**src/rtl/div_pkg.sv**
```systemverilog
// Shared types and constants for the sequential restoring divider.
//   div_state_t : divider FSM encoding (IDLE, BUSY, DONE)
//   DIV_ZERO_Q  : quotient pattern returned on divide-by-zero (all ones,
//                 truncated to the instance WIDTH)
//   MAX_WIDTH   : widest legal operand width
package div_pkg;

    localparam int unsigned MAX_WIDTH = 32;

    typedef enum logic [1:0] {
        IDLE = 2'd0,
        BUSY = 2'd1,
        DONE = 2'd2
    } div_state_t;

    localparam logic [MAX_WIDTH-1:0] DIV_ZERO_Q = '1;

endpackage

```
**src/rtl/seq_divider_if.sv**
```systemverilog
// Operand/result handshake bundle for seq_divider.
//   master : operand source + result sink side
//   slave  : the divider
//   in_valid/in_ready/dividend/divisor             operand channel
//   out_valid/out_ready/quotient/remainder/div_zero result channel
//   busy                                           iteration in progress
interface seq_divider_if #(
    parameter int unsigned WIDTH = 8
);
    logic             in_valid;
    logic             in_ready;
    logic [WIDTH-1:0] dividend;
    logic [WIDTH-1:0] divisor;
    logic             out_valid;
    logic             out_ready;
    logic [WIDTH-1:0] quotient;
    logic [WIDTH-1:0] remainder;
    logic             div_zero;
    logic             busy;

    modport master (
        output in_valid, dividend, divisor, out_ready,
        input  in_ready, out_valid, quotient, remainder, div_zero, busy
    );

    modport slave (
        input  in_valid, dividend, divisor, out_ready,
        output in_ready, out_valid, quotient, remainder, div_zero, busy
    );
endinterface

```
**src/rtl/div_step.sv**
```systemverilog
// One combinational restoring-division iteration.
//   r_in  : WIDTH+1 partial remainder     q_in : quotient/dividend shift reg
//   d     : divisor magnitude
//   r_out : next partial remainder        q_out: next shift reg, new bit in LSB
module div_step #(
    parameter int unsigned WIDTH = 8
) (
    input  logic [WIDTH:0]   r_in,
    input  logic [WIDTH-1:0] q_in,
    input  logic [WIDTH-1:0] d,
    output logic [WIDTH:0]   r_out,
    output logic [WIDTH-1:0] q_out
);

    logic [WIDTH:0]   w_shift;
    logic [WIDTH+1:0] w_diff;
    logic             w_borrow;
    logic             w_unused_msb;

    // Shift next dividend bit into the remainder, then trial-subtract.
    assign w_shift  = {r_in[WIDTH-1:0], q_in[WIDTH-1]};
    assign w_diff   = {1'b0, w_shift} - {2'b00, d};
    // Borrow out of the subtractor means shifted remainder < divisor.
    assign w_borrow = w_diff[WIDTH+1];

    assign r_out = w_borrow ? w_shift : w_diff[WIDTH:0];
    assign q_out = {q_in[WIDTH-2:0], ~w_borrow};

    // Partial remainder stays below the divisor, so its MSB is always 0 here.
    assign w_unused_msb = r_in[WIDTH];

endmodule

```
**src/rtl/seq_divider.sv**
```systemverilog
// Multi-cycle restoring integer divider, one quotient bit per clock.
//   clk, rst : clock, asynchronous active-high reset
//   bus      : seq_divider_if.slave (operand/result handshakes, busy)
// Latency: WIDTH+1 cycles from accept to out_valid (1 for divide-by-zero).
// Optional macro DIV_SIGNED_EN: two's-complement operands and results.
module seq_divider
    import div_pkg::*;
#(
    parameter int unsigned WIDTH = 8
) (
    input  logic          clk,
    input  logic          rst,
    seq_divider_if.slave  bus
);

    localparam int unsigned CNT_W = $clog2(WIDTH + 1);

    div_state_t       r_state;
    logic [CNT_W-1:0] r_cnt;
    logic [WIDTH:0]   r_r;
    logic [WIDTH-1:0] r_q;
    logic [WIDTH-1:0] r_d;
    logic [WIDTH-1:0] r_quot;
    logic [WIDTH-1:0] r_rem;
    logic             r_dz;
    logic             r_in_ready;
    logic             r_out_valid;
    logic             r_busy;

    logic [WIDTH:0]   w_step_r;
    logic [WIDTH-1:0] w_step_q;
    logic [WIDTH-1:0] w_a_mag;
    logic [WIDTH-1:0] w_b_mag;
    logic [WIDTH-1:0] w_q_fix;
    logic [WIDTH-1:0] w_r_fix;

    div_step #(.WIDTH(WIDTH)) u_step (
        .r_in  (r_r),
        .q_in  (r_q),
        .d     (r_d),
        .r_out (w_step_r),
        .q_out (w_step_q)
    );

`ifdef DIV_SIGNED_EN
    logic w_a_neg;
    logic w_b_neg;
    logic w_accept;
    logic r_neg_q;
    logic r_neg_r;

    assign w_a_neg  = bus.dividend[WIDTH-1];
    assign w_b_neg  = bus.divisor[WIDTH-1];
    assign w_accept = (r_state == IDLE) && bus.in_valid;
    assign w_a_mag  = w_a_neg ? -bus.dividend : bus.dividend;
    assign w_b_mag  = w_b_neg ? -bus.divisor  : bus.divisor;

    // Result signs captured with the operands; applied on the final step.
    always_ff @(posedge clk or posedge rst) begin
        if (rst) begin
            r_neg_q <= 1'b0;
            r_neg_r <= 1'b0;
        end else if (w_accept) begin
            r_neg_q <= w_a_neg ^ w_b_neg;
            r_neg_r <= w_a_neg;
        end
    end

    assign w_q_fix = r_neg_q ? -w_step_q : w_step_q;
    assign w_r_fix = r_neg_r ? -w_step_r[WIDTH-1:0] : w_step_r[WIDTH-1:0];
`else
    assign w_a_mag = bus.dividend;
    assign w_b_mag = bus.divisor;
    assign w_q_fix = w_step_q;
    assign w_r_fix = w_step_r[WIDTH-1:0];
`endif

    // Control FSM, iteration datapath and registered handshake outputs.
    always_ff @(posedge clk or posedge rst) begin
        if (rst) begin
            r_state     <= IDLE;
            r_cnt       <= '0;
            r_r         <= '0;
            r_q         <= '0;
            r_d         <= '0;
            r_quot      <= '0;
            r_rem       <= '0;
            r_dz        <= 1'b0;
            r_in_ready  <= 1'b1;
            r_out_valid <= 1'b0;
            r_busy      <= 1'b0;
        end else begin
            case (r_state)
                IDLE: begin
                    if (bus.in_valid) begin
                        r_in_ready <= 1'b0;
                        if (bus.divisor == '0) begin
                            r_quot      <= WIDTH'(DIV_ZERO_Q);
                            r_rem       <= bus.dividend;
                            r_dz        <= 1'b1;
                            r_out_valid <= 1'b1;
                            r_state     <= DONE;
                        end else begin
                            r_r     <= '0;
                            r_q     <= w_a_mag;
                            r_d     <= w_b_mag;
                            r_cnt   <= CNT_W'(WIDTH);
                            r_dz    <= 1'b0;
                            r_busy  <= 1'b1;
                            r_state <= BUSY;
                        end
                    end
                end
                BUSY: begin
                    r_r   <= w_step_r;
                    r_q   <= w_step_q;
                    r_cnt <= r_cnt - CNT_W'(1);
                    // Last iteration: publish the (sign-corrected) result directly.
                    if (r_cnt == CNT_W'(1)) begin
                        r_quot      <= w_q_fix;
                        r_rem       <= w_r_fix;
                        r_busy      <= 1'b0;
                        r_out_valid <= 1'b1;
                        r_state     <= DONE;
                    end
                end
                DONE: begin
                    if (bus.out_ready) begin
                        r_out_valid <= 1'b0;
                        r_in_ready  <= 1'b1;
                        r_state     <= IDLE;
                    end
                end
                default: begin
                    r_state     <= IDLE;
                    r_in_ready  <= 1'b1;
                    r_out_valid <= 1'b0;
                    r_busy      <= 1'b0;
                end
            endcase
        end
    end

    assign bus.in_ready  = r_in_ready;
    assign bus.out_valid = r_out_valid;
    assign bus.quotient  = r_quot;
    assign bus.remainder = r_rem;
    assign bus.div_zero  = r_dz;
    assign bus.busy      = r_busy;

endmodule

```
**src/flat_wrapper.sv**
```systemverilog
// flat-port wrapper written by rule: the top's interface ports become plain ports
module seq_divider_flat import div_pkg::*;
#(
    parameter int unsigned WIDTH = 8
)
  (clk, rst, bus_in_valid, bus_dividend, bus_divisor, bus_out_ready, bus_in_ready, bus_out_valid, bus_quotient, bus_remainder, bus_div_zero, bus_busy);
  seq_divider_if #(.WIDTH(WIDTH)) bus_i ();
  input  logic clk;
  input  logic rst;
  input wire logic [$bits(bus_i.in_valid)-1:0] bus_in_valid;
  input wire logic [$bits(bus_i.dividend)-1:0] bus_dividend;
  input wire logic [$bits(bus_i.divisor)-1:0] bus_divisor;
  input wire logic [$bits(bus_i.out_ready)-1:0] bus_out_ready;
  output wire logic [$bits(bus_i.in_ready)-1:0] bus_in_ready;
  output wire logic [$bits(bus_i.out_valid)-1:0] bus_out_valid;
  output wire logic [$bits(bus_i.quotient)-1:0] bus_quotient;
  output wire logic [$bits(bus_i.remainder)-1:0] bus_remainder;
  output wire logic [$bits(bus_i.div_zero)-1:0] bus_div_zero;
  output wire logic [$bits(bus_i.busy)-1:0] bus_busy;
  assign bus_i.in_valid = bus_in_valid;
  assign bus_i.dividend = bus_dividend;
  assign bus_i.divisor = bus_divisor;
  assign bus_i.out_ready = bus_out_ready;
  assign bus_in_ready = bus_i.in_ready;
  assign bus_out_valid = bus_i.out_valid;
  assign bus_quotient = bus_i.quotient;
  assign bus_remainder = bus_i.remainder;
  assign bus_div_zero = bus_i.div_zero;
  assign bus_busy = bus_i.busy;
  seq_divider #(.WIDTH(WIDTH)) u_core (.clk(clk), .rst(rst), .bus(bus_i));
endmodule
```
**config.mk**
```make
export PLATFORM = asap7
export DESIGN_NAME = seq_divider_flat
export DESIGN_NICKNAME = d
export VERILOG_FILES = /design/src/rtl/div_pkg.sv /design/src/rtl/seq_divider_if.sv /design/src/rtl/div_step.sv /design/src/rtl/seq_divider.sv /design/src/flat_wrapper.sv
export SDC_FILE = /design/constraint.sdc
export NUM_CORES = 1
export LEC_CHECK = 0
export BUFFER_PORTS_ARGS = -buffer_cell BUFx4_ASAP7_75t_R
export CORE_MARGIN = 1.5
export CORE_UTILIZATION = 39
export CORNER = BC
export CTS_BUF_LIST = BUFx4_ASAP7_75t_R BUFx8_ASAP7_75t_R
export DETAILED_ROUTE_END_ITERATION = 6
export RECOVER_POWER = 50
export SYNTH_ARGS = -nofsm -noshare
export SYNTH_HDL_FRONTEND = slang
export SYNTH_SLANG_ARGS = --single-unit
```
**constraint.sdc**
```tcl
# times in ps, capacitances in fF
create_clock -name clk -period 300 [get_ports clk]
set_input_delay 30 -clock clk [delete_from_list [all_inputs] [get_ports clk]]
set_output_delay 30 -clock clk [all_outputs]
set_load 1 [all_outputs]
```
==> flow_metrics.py, run 1 <==
metrics = {
    "status": {
        "status": "complete, no violations",
    },
    "logic_synthesis": {
        "yosysWarnings": 1,
        "ys_ff_latch": 50,
        "syn_inst": 289,
        "synth-async-reset-ratio": 1.00,
        "synth-seq-area-share": 0.440,
        "synth_ff_type": "DFFASRHQNx1",
        "syn_area_per_cell_um2": 0.149,
        "synth.distinct_cells": 38,
        "syn-cell-area_um2": 43.1,
    },
    "setup_path": {
        "end_kind": "flip-flop",
        "r2r-start": "u_core.r_r[4]$_DFFE_PP0P_",
        "slowest_stage": "DFFASRHQNx1",
        "cpPeakStageDelay_ps": 53,
        "timing.critical_path.cells": "INVx1, OA211x2, OA22x2, AO21x1, NAND2x1, OA211x2, OA21x2",
        "path_max_fanout": 9,
        "crit_arrival_ps": 282,
        "cp_common_cell": "OA211x2",
        "critPathRequiredTime_ps": 331,
        "path_class": "flip-flop to flip-flop",
        "crit_path_start_kind": "flip-flop",
        "crit_start": "u_core.r_r[4]$_DFFE_PP0P_",
        "reg2reg_depth": 7,
    },
    "power_and_ir_drop": {
        "intPower_uw": 950,
        "ir_worst_vdd_v": 0.00894,
        "sw_frac_of_total": 0.410,
        "switching_power_uw": 659,
        "seqPwrFrac": 0.347,
        "pwr-share-comb": 0.571,
        "clkPwrFrac": 0.082,
        "p_per_area_nw_per_um2": 31300,
        "leakagePower_nw": 27.3,
    },
    "die": {
        "die_w_um": 13.5,
        "chipHeight_um": 13.5,
        "ios": 40,
        "dieArea_um2": 182,
        "initial_core_util": 0.401,
        "num_rows": 38,
        "coreArea_um2": 107,
    },
    "route": {
        "drt_iter0_markers": 66,
        "firstDrtPassIters": 4,
        "wl_um": 849,
        "wl_per_cell_um": 1.87,
        "ant_nets": 0,
        "drc": 0,
        "vias_per_cell": 6.53,
        "vias": 2963,
    },
    "placement": {
        "gp_congestion": 0.532,
        "place_area_um2": 50.8,
        "io_buffers": 39,
        "hpwl_um": 664,
    },
    "sta": {
        "timing_hold_violations_final": 0,
        "setup_tns_ps": 0,
        "max_freq_mhz": 3990,
        "timing.slew.headroom": 0.557,
        "grt_setup_unrepaired": "false",
        "period_share": 0.835,
        "skew_ps": 4.41,
        "final_max_slew_viol_count": 0,
        "setup_viol": 0,
        "max_slew.worst_pin.slew_ps": 142,
        "whs_ps": 0.923,
        "period_needed_ps": 250,
    },
    "final_layout": {
        "fillers": 575,
        "finish.utilization": 0.479,
        "n_antenna_cell": 0,
        "synthToLayoutAreaGrowth_pct": 19.5,
        "layout-drive-gt1-share": 0.325,
        "nNetsFinal": 398,
        "final_area_um2": 51.5,
        "final_cell_mix": "50 x DFFASRHQNx1, 50 x TIEHIx1, 44 x BUFx4",
    },
    "clock_network": {
        "cts_hold_repair.buffers": 0,
        "htree_levels": 2,
        "cts_buffers": 5,
        "cts_tree": "built",
        "clock_latency_ps": 45,
        "root_buffer": "BUFx4",
        "ctsLongestPathBuffers": 2,
        "cts_setup_buffers": 0,
        "clkTransAtPathRegs_ps": 22,
        "cts_resized": 0,
        "numClockSinks": 50,
    },
    "min_path": {
        "holdCritStartpoint": "bus_divisor[7]",
        "hold_path_class": "primary input to flip-flop",
        "hold_path_depth": 3,
    },
    "grt": {
        "grt_pass1_vias": 2676,
        "grt-ovfl-total": 0,
        "grt_max_degree": 30,
        "grt_use_total": 0.0583,
        "grt_pass1_wl_um": 1380,
    },
    "run": {
        "cap_violations": 0,
    },
}
-- final timing paths --
path,to,slack (ps)
hold reg to reg,u_core.bus.quotient[2]$_DFFE_PP0P_,39
setup reg to reg,u_core.bus.remainder[2]$_DFFE_PP0P_,50
hold / removal,u_core.r_d[7]$_DFFE_PP0P_,0.9
min in group asynchronous,u_core.r_state[1]$_DFFE_PP0P_,21
setup / recovery,u_core.bus.remainder[2]$_DFFE_PP0P_,50
max in group asynchronous,u_core.r_r[6]$_DFFE_PP0P_,191
-- synthesized netlist by cell type, types with 2 or more instances --
master | count | share of area
BUFx4f | 2 | 0.0054
OR3x1 | 5 | 0.010
NAND3x2 | 2 | 0.014
AO22x1 | 5 | 0.015
OA22x2 | 2 | 0.0068
OA211x2 | 14 | 0.038
OA21x2 | 20 | 0.047
AO221x1 | 2 | 0.0068
AND2x2 | 6 | 0.012
BUFx2 | 8 | 0.014
OAI21x1 | 6 | 0.016
XNOR2x2 | 9 | 0.034
AO21x1 | 22 | 0.045
AOI22x1 | 12 | 0.041
DFFASRHQNx1 | 50 | 0.44
AND4x1 | 3 | 0.0071
BUFx3 | 2 | 0.0041
AOI21x1 | 12 | 0.032
AND3x1 | 7 | 0.014
AND4x2 | 3 | 0.0081
INVx1 | 39 | 0.040
AO31x2 | 2 | 0.011
NOR2x1 | 3 | 0.0061
OR2x2 | 2 | 0.0041
XOR2x2 | 4 | 0.015
AO32x1 | 3 | 0.0081
BUFx6f | 2 | 0.0068
NAND2x1 | 32 | 0.065
-- power groups by stage --
stage	Clock, mW	Combinational, mW	Sequential (mW)
finish	0.132	0.918	0.559
global route	0.140	0.964	0.570
floorplan	0	0.809	0.533
global placement	0	0.920	0.567
CTS	0.134	0.925	0.560
detailed placement	0	0.921	0.569
-- cell families after synthesis --
logic type | after synthesis | synth area share
buf+inv | 53 | 0.0694
other cells | 1 | 0.00102
flops | 50 | 0.440
fa+ha+maj | 2 | 0.00779
compound gates | 104 | 0.285
simple gates | 66 | 0.148
xor+xnor | 13 | 0.0484
-- through the flow --
stage	std cells	total power [mW]	worst slack (ps)
final	454	1.61	49.5
after global routing	454	1.67	42.9
after CTS	454	1.62	50.6
after detailed placement	446	1.49	44.2
after global placement	446	1.49	46.1
after floorplan	338	1.34	74.4
-- state kept, by name (all words and copies together), names as in the netlist --
register	cells
u_core.bus.busy	1
u_core.r_d	8
u_core.r_cnt	4
u_core.bus.remainder	8
u_core.bus.quotient	8
u_core.bus.out_valid	1
u_core.r_q	8
u_core.r_state	2
u_core.bus.div_zero	1
u_core.r_r	8
u_core.bus.in_ready	1
-- routing by layer --
| layer | share of wire | up-vias | wire, µm | GRT usage |
|---|---|---|---|---|
| M7 | 0 | - | 0 | 0 |
| M6 | 0 | 0 | 0 | 0 |
| M5 | 0.021 | 0 | 18 | 0.0137 |
| M4 | 0.074 | 18 | 63 | 0.0173 |
| M3 | 0.47 | 137 | 402 | 0.108 |
| M2 | 0.43 | 1686 | 365 | 0.146 |
| M1 | - | 1122 | - | - |
-- worst max-delay path, delay by kind of cell, from the launching register on --
family	cells	cell delay [ps]
buffers and inverters	1	19
AND/OR/NAND/NOR	1	34
flip-flops	1	52
AO/OA/AOI/OAI	5	130
-- final cells by class --
cell class	instances	area [µm²]	share of cell area
Clock buffer	5	0.510	0.00992
Clock inverter	3	0.233	0.00453
Inverter	39	1.71	0.0331
Multi-Input combinational cell	185	21.1	0.410
Sequential cell	50	19.0	0.368
Tap cell	76	2.22	0.0431
Tie cell	50	2.19	0.0425
Timing Repair Buffer	46	4.58	0.0890
(Power assumes the default switching activity.)
==> run 2, diff against run 1 <==
==> constraint.sdc (replaced) <==
# times in ps, capacitances in fF
create_clock -name clk -period 220 [get_ports clk]
set_input_delay 22 -clock clk [delete_from_list [all_inputs] [get_ports clk]]
set_output_delay 22 -clock clk [all_outputs]
set_load 1 [all_outputs]
==> run 2 against run 1 <==
  * First-iteration DRC count down 11%
  * Cell count rose by 11%
  * Clock power rose by 33%
  * Clock skew is 0.089 ps higher
  * Design area rose by 8.7%
  * Critical endpoint is now u_core.bus.remainder[6]$_DFFE_PP0P_
  * Combinational power is 64% higher
  * Maximum frequency rose by 16%
  * Critical path depth up 2
==> flow_metrics.py, run 2 (synthesis gave the netlist of run 1 again) <==
metrics = {
    "status": {
        "status": "complete, no violations",
    },
    "power_and_ir_drop": {
        "ir_worst_vdd_v": 0.00963,
        "leakagePower_nw": 31.6,
        "p_per_area_nw_per_um2": 43000,
    },
    "placement": {
        "place_ws_ps": -0.198,
        "gp_congestion": 0.568,
        "io_buffers": 39,
        "place_area_um2": 54.0,
        "hpwl_um": 720,
    },
    "sta": {
        "setup_tns_ps": 0,
        "period_needed_ps": 216,
        "final.setup.worst_slack_ps": 3.62,
        "skew_ps": 4.50,
        "whs_ps": 3.29,
        "period_share": 0.984,
        "max_slew.worst_pin.slew_ps": 167,
        "timing_hold_violations_final": 0,
        "setup_viol": 0,
        "final_max_slew_viol_count": 0,
        "max_freq_mhz": 4620,
        "timing.slew.headroom": 0.477,
        "grt_setup_unrepaired": "true",
    },
    "route": {
        "wl_m4_um": 67,
        "wl_m3_um": 449,
        "vias": 3192,
        "vias_per_cell": 6.33,
        "wl_per_cell_um": 1.83,
        "ant_nets": 0,
        "wl_um": 920,
        "firstDrtPassIters": 3,
        "drc": 0,
        "wl_m2_um": 387,
        "drt_iter0_markers": 59,
    },
    "setup_path": {
        "reg2reg_slack_ps": 4,
        "critPathRequiredTime_ps": 252,
        "cpPeakStageDelay_ps": 47,
        "slowest_stage": "DFFASRHQNx1",
        "crit_path_start_kind": "flip-flop",
        "crit_arrival_ps": 248,
        "path_max_fanout": 2,
        "end_kind": "flip-flop",
        "path_class": "flip-flop to flip-flop",
        "timing.critical_path.cells": "INVx1, AND2x4, FAx1, AO21x1, AO221x1, NAND2x1, XNOR2x2, OA21x2, OA211x2",
    },
    "final_layout": {
        "fillers": 582,
        "nNetsFinal": 449,
        "seq_area_um2": 19.0,
        "final_area_um2": 56.0,
        "multi_input_area_um2": 21.3,
        "synthToLayoutAreaGrowth_pct": 29.9,
        "n_antenna_cell": 0,
        "final_cell_mix": "50 x DFFASRHQNx1, 50 x TIEHIx1, 44 x BUFx4",
        "layout-drive-gt1-share": 0.409,
    },
    "grt": {
        "grt_pass1_vias": 2973,
        "grt_pass1_wl_um": 1490,
        "grt_max_degree": 51,
        "grt_use_total": 0.0634,
        "grt-ovfl-total": 0,
    },
    "die": {
        "chipHeight_um": 13.5,
        "dieArea_um2": 182,
        "num_rows": 38,
        "die_w_um": 13.5,
        "ios": 40,
        "initial_core_util": 0.401,
        "coreArea_um2": 107,
    },
    "clock_network": {
        "clkTransAtPathRegs_ps": 23,
        "htree_levels": 2,
        "root_buffer": "BUFx4",
        "numClockSinks": 50,
        "ctsLongestPathBuffers": 2,
        "cts_buffers": 5,
        "clock_latency_ps": 46,
        "cts_tree": "built",
    },
    "min_path": {
        "hold_path_class": "primary input to flip-flop",
    },
    "run": {
        "cap_violations": 0,
    },
}
==> run 2: path summary, 6_finish.rpt <==
path	start	to	cells after the start
min	bus_in_valid	u_core.bus.in_ready$_DFFE_PP1P_	3
max reg2reg	u_core.r_d[0]$_DFFE_PP0P_	u_core.bus.remainder[6]$_DFFE_PP0P_	9
max	u_core.r_d[0]$_DFFE_PP0P_	u_core.bus.remainder[6]$_DFFE_PP0P_	9
max in group asynchronous	rst	u_core.bus.in_ready$_DFFE_PP1P_	4
min in group asynchronous	rst	u_core.r_state[0]$_DFFE_PP0P_	4
min reg2reg	u_core.bus.remainder[4]$_DFFE_PP0P_	u_core.bus.remainder[4]$_DFFE_PP0P_	1
==> run 2: through the flow <==
stage / total power [mW] / utilization / std cells
after floorplan: 1.84 / - / 338
final: 2.41 / 0.521 / 504
after detailed placement: 2.21 / 0.503 / 481
after global routing: 2.50 / 0.521 / 504
after global placement: 2.20 / 0.503 / 481
after CTS: 2.39 / 0.516 / 497
==> run 2: worst max-delay path, delay by kind of cell (launching register included) <==
family / cells / cell delay [ps]
AND/OR/NAND/NOR: 2 / 26
buffers and inverters: 1 / 13
XOR/XNOR: 1 / 22
AO/OA/AOI/OAI: 4 / 79
flip-flops: 1 / 47
adder cells (fa/ha/maj): 1 / 16
==> run 2: where the power goes <==
part	switching [mW]	leakage, nW	total (mW)	internal, mW
clock	0.115	0.495	0.176	0.0605
sequential	0.141	5.96	0.716	0.575
combinational	0.694	25.1	1.51	0.821
==> run 2: area by class of cell <==
class,instances,share of cell area
Multi-Input combinational cell,186,0.381
Tap cell,76,0.0396
Inverter,39,0.0305
Clock inverter,2,0.00287
Clock buffer,5,0.00912
Tie cell,50,0.0391
Sequential cell,50,0.339
Timing Repair Buffer,96,0.159
==> run 2: routing by layer <==
layer  vias to the layer above  part of all wire  track usage
M5                           0             0.016       0.0139
M2                        1808              0.42        0.152
M6                           0                 0            0
M3                         140              0.49        0.125
M1                        1222                 -            -
M7                           -                 0            0
M4                          22             0.073       0.0181
==> run 2: repair_timing <==
item	4_1_cts	5_1_grt
cloned	0	1
hold buffers	9	1
pin swaps	1	5
endpoints found under the hold margin	9	3
endpoints found under the setup margin	2	8
setup buffers	0	5
gates resized for setup	1	2
==> run 3, diff against run 2 <==
--- a/config.mk
+++ b/config.mk
@@ -7,7 +7,7 @@
 export LEC_CHECK = 0
 export BUFFER_PORTS_ARGS = -buffer_cell BUFx4_ASAP7_75t_R
 export CORE_MARGIN = 1.5
-export CORE_UTILIZATION = 39
+export CORE_UTILIZATION = 28
 export CORNER = BC
 export CTS_BUF_LIST = BUFx4_ASAP7_75t_R BUFx8_ASAP7_75t_R
 export DETAILED_ROUTE_END_ITERATION = 6
==> run 3 against run 2 <==
  * Via count decreased by 1.6%
  * Combinational power up 3%
  * Power is 2.3% higher
  * Worst hold slack improved by 0.23 ps
  * Design area grew 1.8%
  * Count of clock-buffer cells in the layout is 1 higher
  * Setup slack lost 1.3 ps
  * Clock power grew 9%
  * Critical endpoint unchanged
==> flow_metrics.py, run 3 (synthesis gave the netlist of run 1 again) <==
metrics = {
    "final_layout": {
        "nNetsFinal": 454,
        "layout-drive-gt1-share": 0.417,
        "seq_area_um2": 19.0,
        "fillers": 735,
        "n_antenna_cell": 0,
        "final_cell_mix": "50 x DFFASRHQNx1, 50 x TIEHIx1, 48 x BUFx3",
        "synthToLayoutAreaGrowth_pct": 32.3,
        "instances_no_fill": 524,
        "multi_input_area_um2": 21.3,
    },
    "clock_network": {
        "root_buffer": "BUFx4",
        "clkTransAtPathRegs_ps": 21,
        "ctsLongestPathBuffers": 2,
        "numClockSinks": 50,
        "cts_tree": "built",
        "clock_latency_ps": 45,
        "cts_buffers": 5,
        "htree_levels": 2,
    },
    "setup_path": {
        "timing.critical_path.cells": "INVx1, AND2x4, FAx1, AO21x1, AO221x1, NAND2x1, XNOR2x2, OA21x2, OA211x2",
        "path_class": "flip-flop to flip-flop",
        "slowest_stage": "DFFASRHQNx1",
        "path_max_fanout": 2,
        "cpPeakStageDelay_ps": 46,
        "crit_path_start_kind": "flip-flop",
        "end_kind": "flip-flop",
        "critPathRequiredTime_ps": 252,
        "crit_arrival_ps": 249,
    },
    "run": {
        "cap_violations": 0,
    },
    "placement": {
        "hpwl_um": 727,
        "gp_congestion": 0.522,
        "io_buffers": 39,
        "dpl.cell_count": 500,
    },
    "sta": {
        "skew_ps": 3.26,
        "final_max_slew_viol_count": 0,
        "timing.slew.headroom": 0.589,
        "grt_setup_unrepaired": "true",
        "setup_viol": 0,
        "period_needed_ps": 218,
        "timing_hold_violations_final": 0,
        "period_share": 0.989,
        "max_freq_mhz": 4590,
        "setup_tns_ps": 0,
        "max_slew.worst_pin.slew_ps": 131,
    },
    "min_path": {
        "hold_path_class": "primary input to flip-flop",
    },
    "route": {
        "vias_per_cell": 5.99,
        "wl_m2_um": 406,
        "drt_iter0_markers": 132,
        "wl_m4_um": 72,
        "wl_m3_um": 425,
        "drc": 0,
        "vias": 3140,
        "ant_nets": 0,
        "wl_per_cell_um": 1.75,
        "firstDrtPassIters": 4,
        "wl_um": 919,
        "top_layer": "M5",
    },
    "grt": {
        "grt_use_total": 0.0472,
        "grt_pass1_wl_um": 1490,
        "grt_pass1_vias": 2966,
        "grt-ovfl-total": 0,
        "grt_max_degree": 39,
    },
    "die": {
        "die_w_um": 15.4,
        "coreArea_um2": 150,
        "dieArea_um2": 237,
        "ios": 40,
        "num_rows": 45,
        "initial_core_util": 0.287,
        "chipHeight_um": 15.4,
    },
    "power_and_ir_drop": {
        "ir_worst_vdd_v": 0.00851,
        "power_mw": 2.46,
        "leakagePower_nw": 32.1,
        "p_per_area_nw_per_um2": 43200,
    },
    "status": {
        "status": "complete, no violations",
    },
}
==> run 3: cell types whose count changed in the layout (fill, tap and decap cells not counted), sizes merged <==
cell / change
BUF: +6
==> run 3: repair_timing <==
item	CTS	global route
gates cloned	0	1
endpoints found under the hold margin	20	0
setup buffers	1	4
pin swaps	1	7
gates resized for setup	1	2
endpoints found under the setup margin	2	7
hold buffers	10	0
==> run 3: routing by layer <==
metal	track usage	vias up
M7	0	-
M6	0	0
M5	0.00857	0
M4	0.0141	13
M3	0.0877	151
M2	0.120	1742
M1	-	1234
==> run 3: final timing paths <==
path | start | end | slack [ps] | cells past startpoint
worst max-delay path | u_core.r_d[0]$_DFFE_PP0P_ | u_core.bus.remainder[6]$_DFFE_PP0P_ | 2 | 9
worst min-delay path | bus_in_valid | u_core.bus.in_ready$_DFFE_PP1P_ | 4 | 3
worst max register to register | u_core.r_d[0]$_DFFE_PP0P_ | u_core.bus.remainder[6]$_DFFE_PP0P_ | 2 | 9
worst min register to register | u_core.bus.quotient[1]$_DFFE_PP0P_ | u_core.bus.quotient[1]$_DFFE_PP0P_ | 38 | 1
max in group asynchronous | rst | u_core.bus.remainder[7]$_DFFE_PP0P_ | 115 | 4
min in group asynchronous | rst | u_core.bus.div_zero$_DFFE_PP0P_ | 9 | 3
==> run 3: cell type report <==
cell class	count	area share
Timing Repair Buffer	101	0.164
Tap cell	90	0.0461
Clock inverter	2	0.00256
Sequential cell	50	0.333
Inverter	39	0.0299
Clock buffer	6	0.0120
Multi-Input combinational cell	186	0.374
Tie cell	50	0.0384
==> run 3: stage by stage <==
stage,hold slack [ps],worst slack (ps),util,area (µm²)
after floorplan,23.5,1.43,-,45.3
after global placement,38.3,1.03,0.365,54.9
after detailed placement,38.6,0.471,0.365,54.9
after CTS,3.17,0.0302,0.377,56.6
after global routing,2.94,-3.42,0.379,57.0
final,3.52,2.36,0.379,57.0
==> run 3: critical path: cells and delay by family (launching register included) <==
family | cells | cell delay (ps)
AOI/OAI and AO/OA | 4 | 80
DFF | 1 | 46
and+or+nand+nor | 2 | 26
adders and majority gates | 1 | 16
buffers and inverters | 1 | 14
xor gates and xnor gates | 1 | 22
==> run 3: power by group <==
part           internal [mW]  switching, mW
Sequential             0.574          0.142
Clock                 0.0797          0.113
Combinational          0.849          0.703
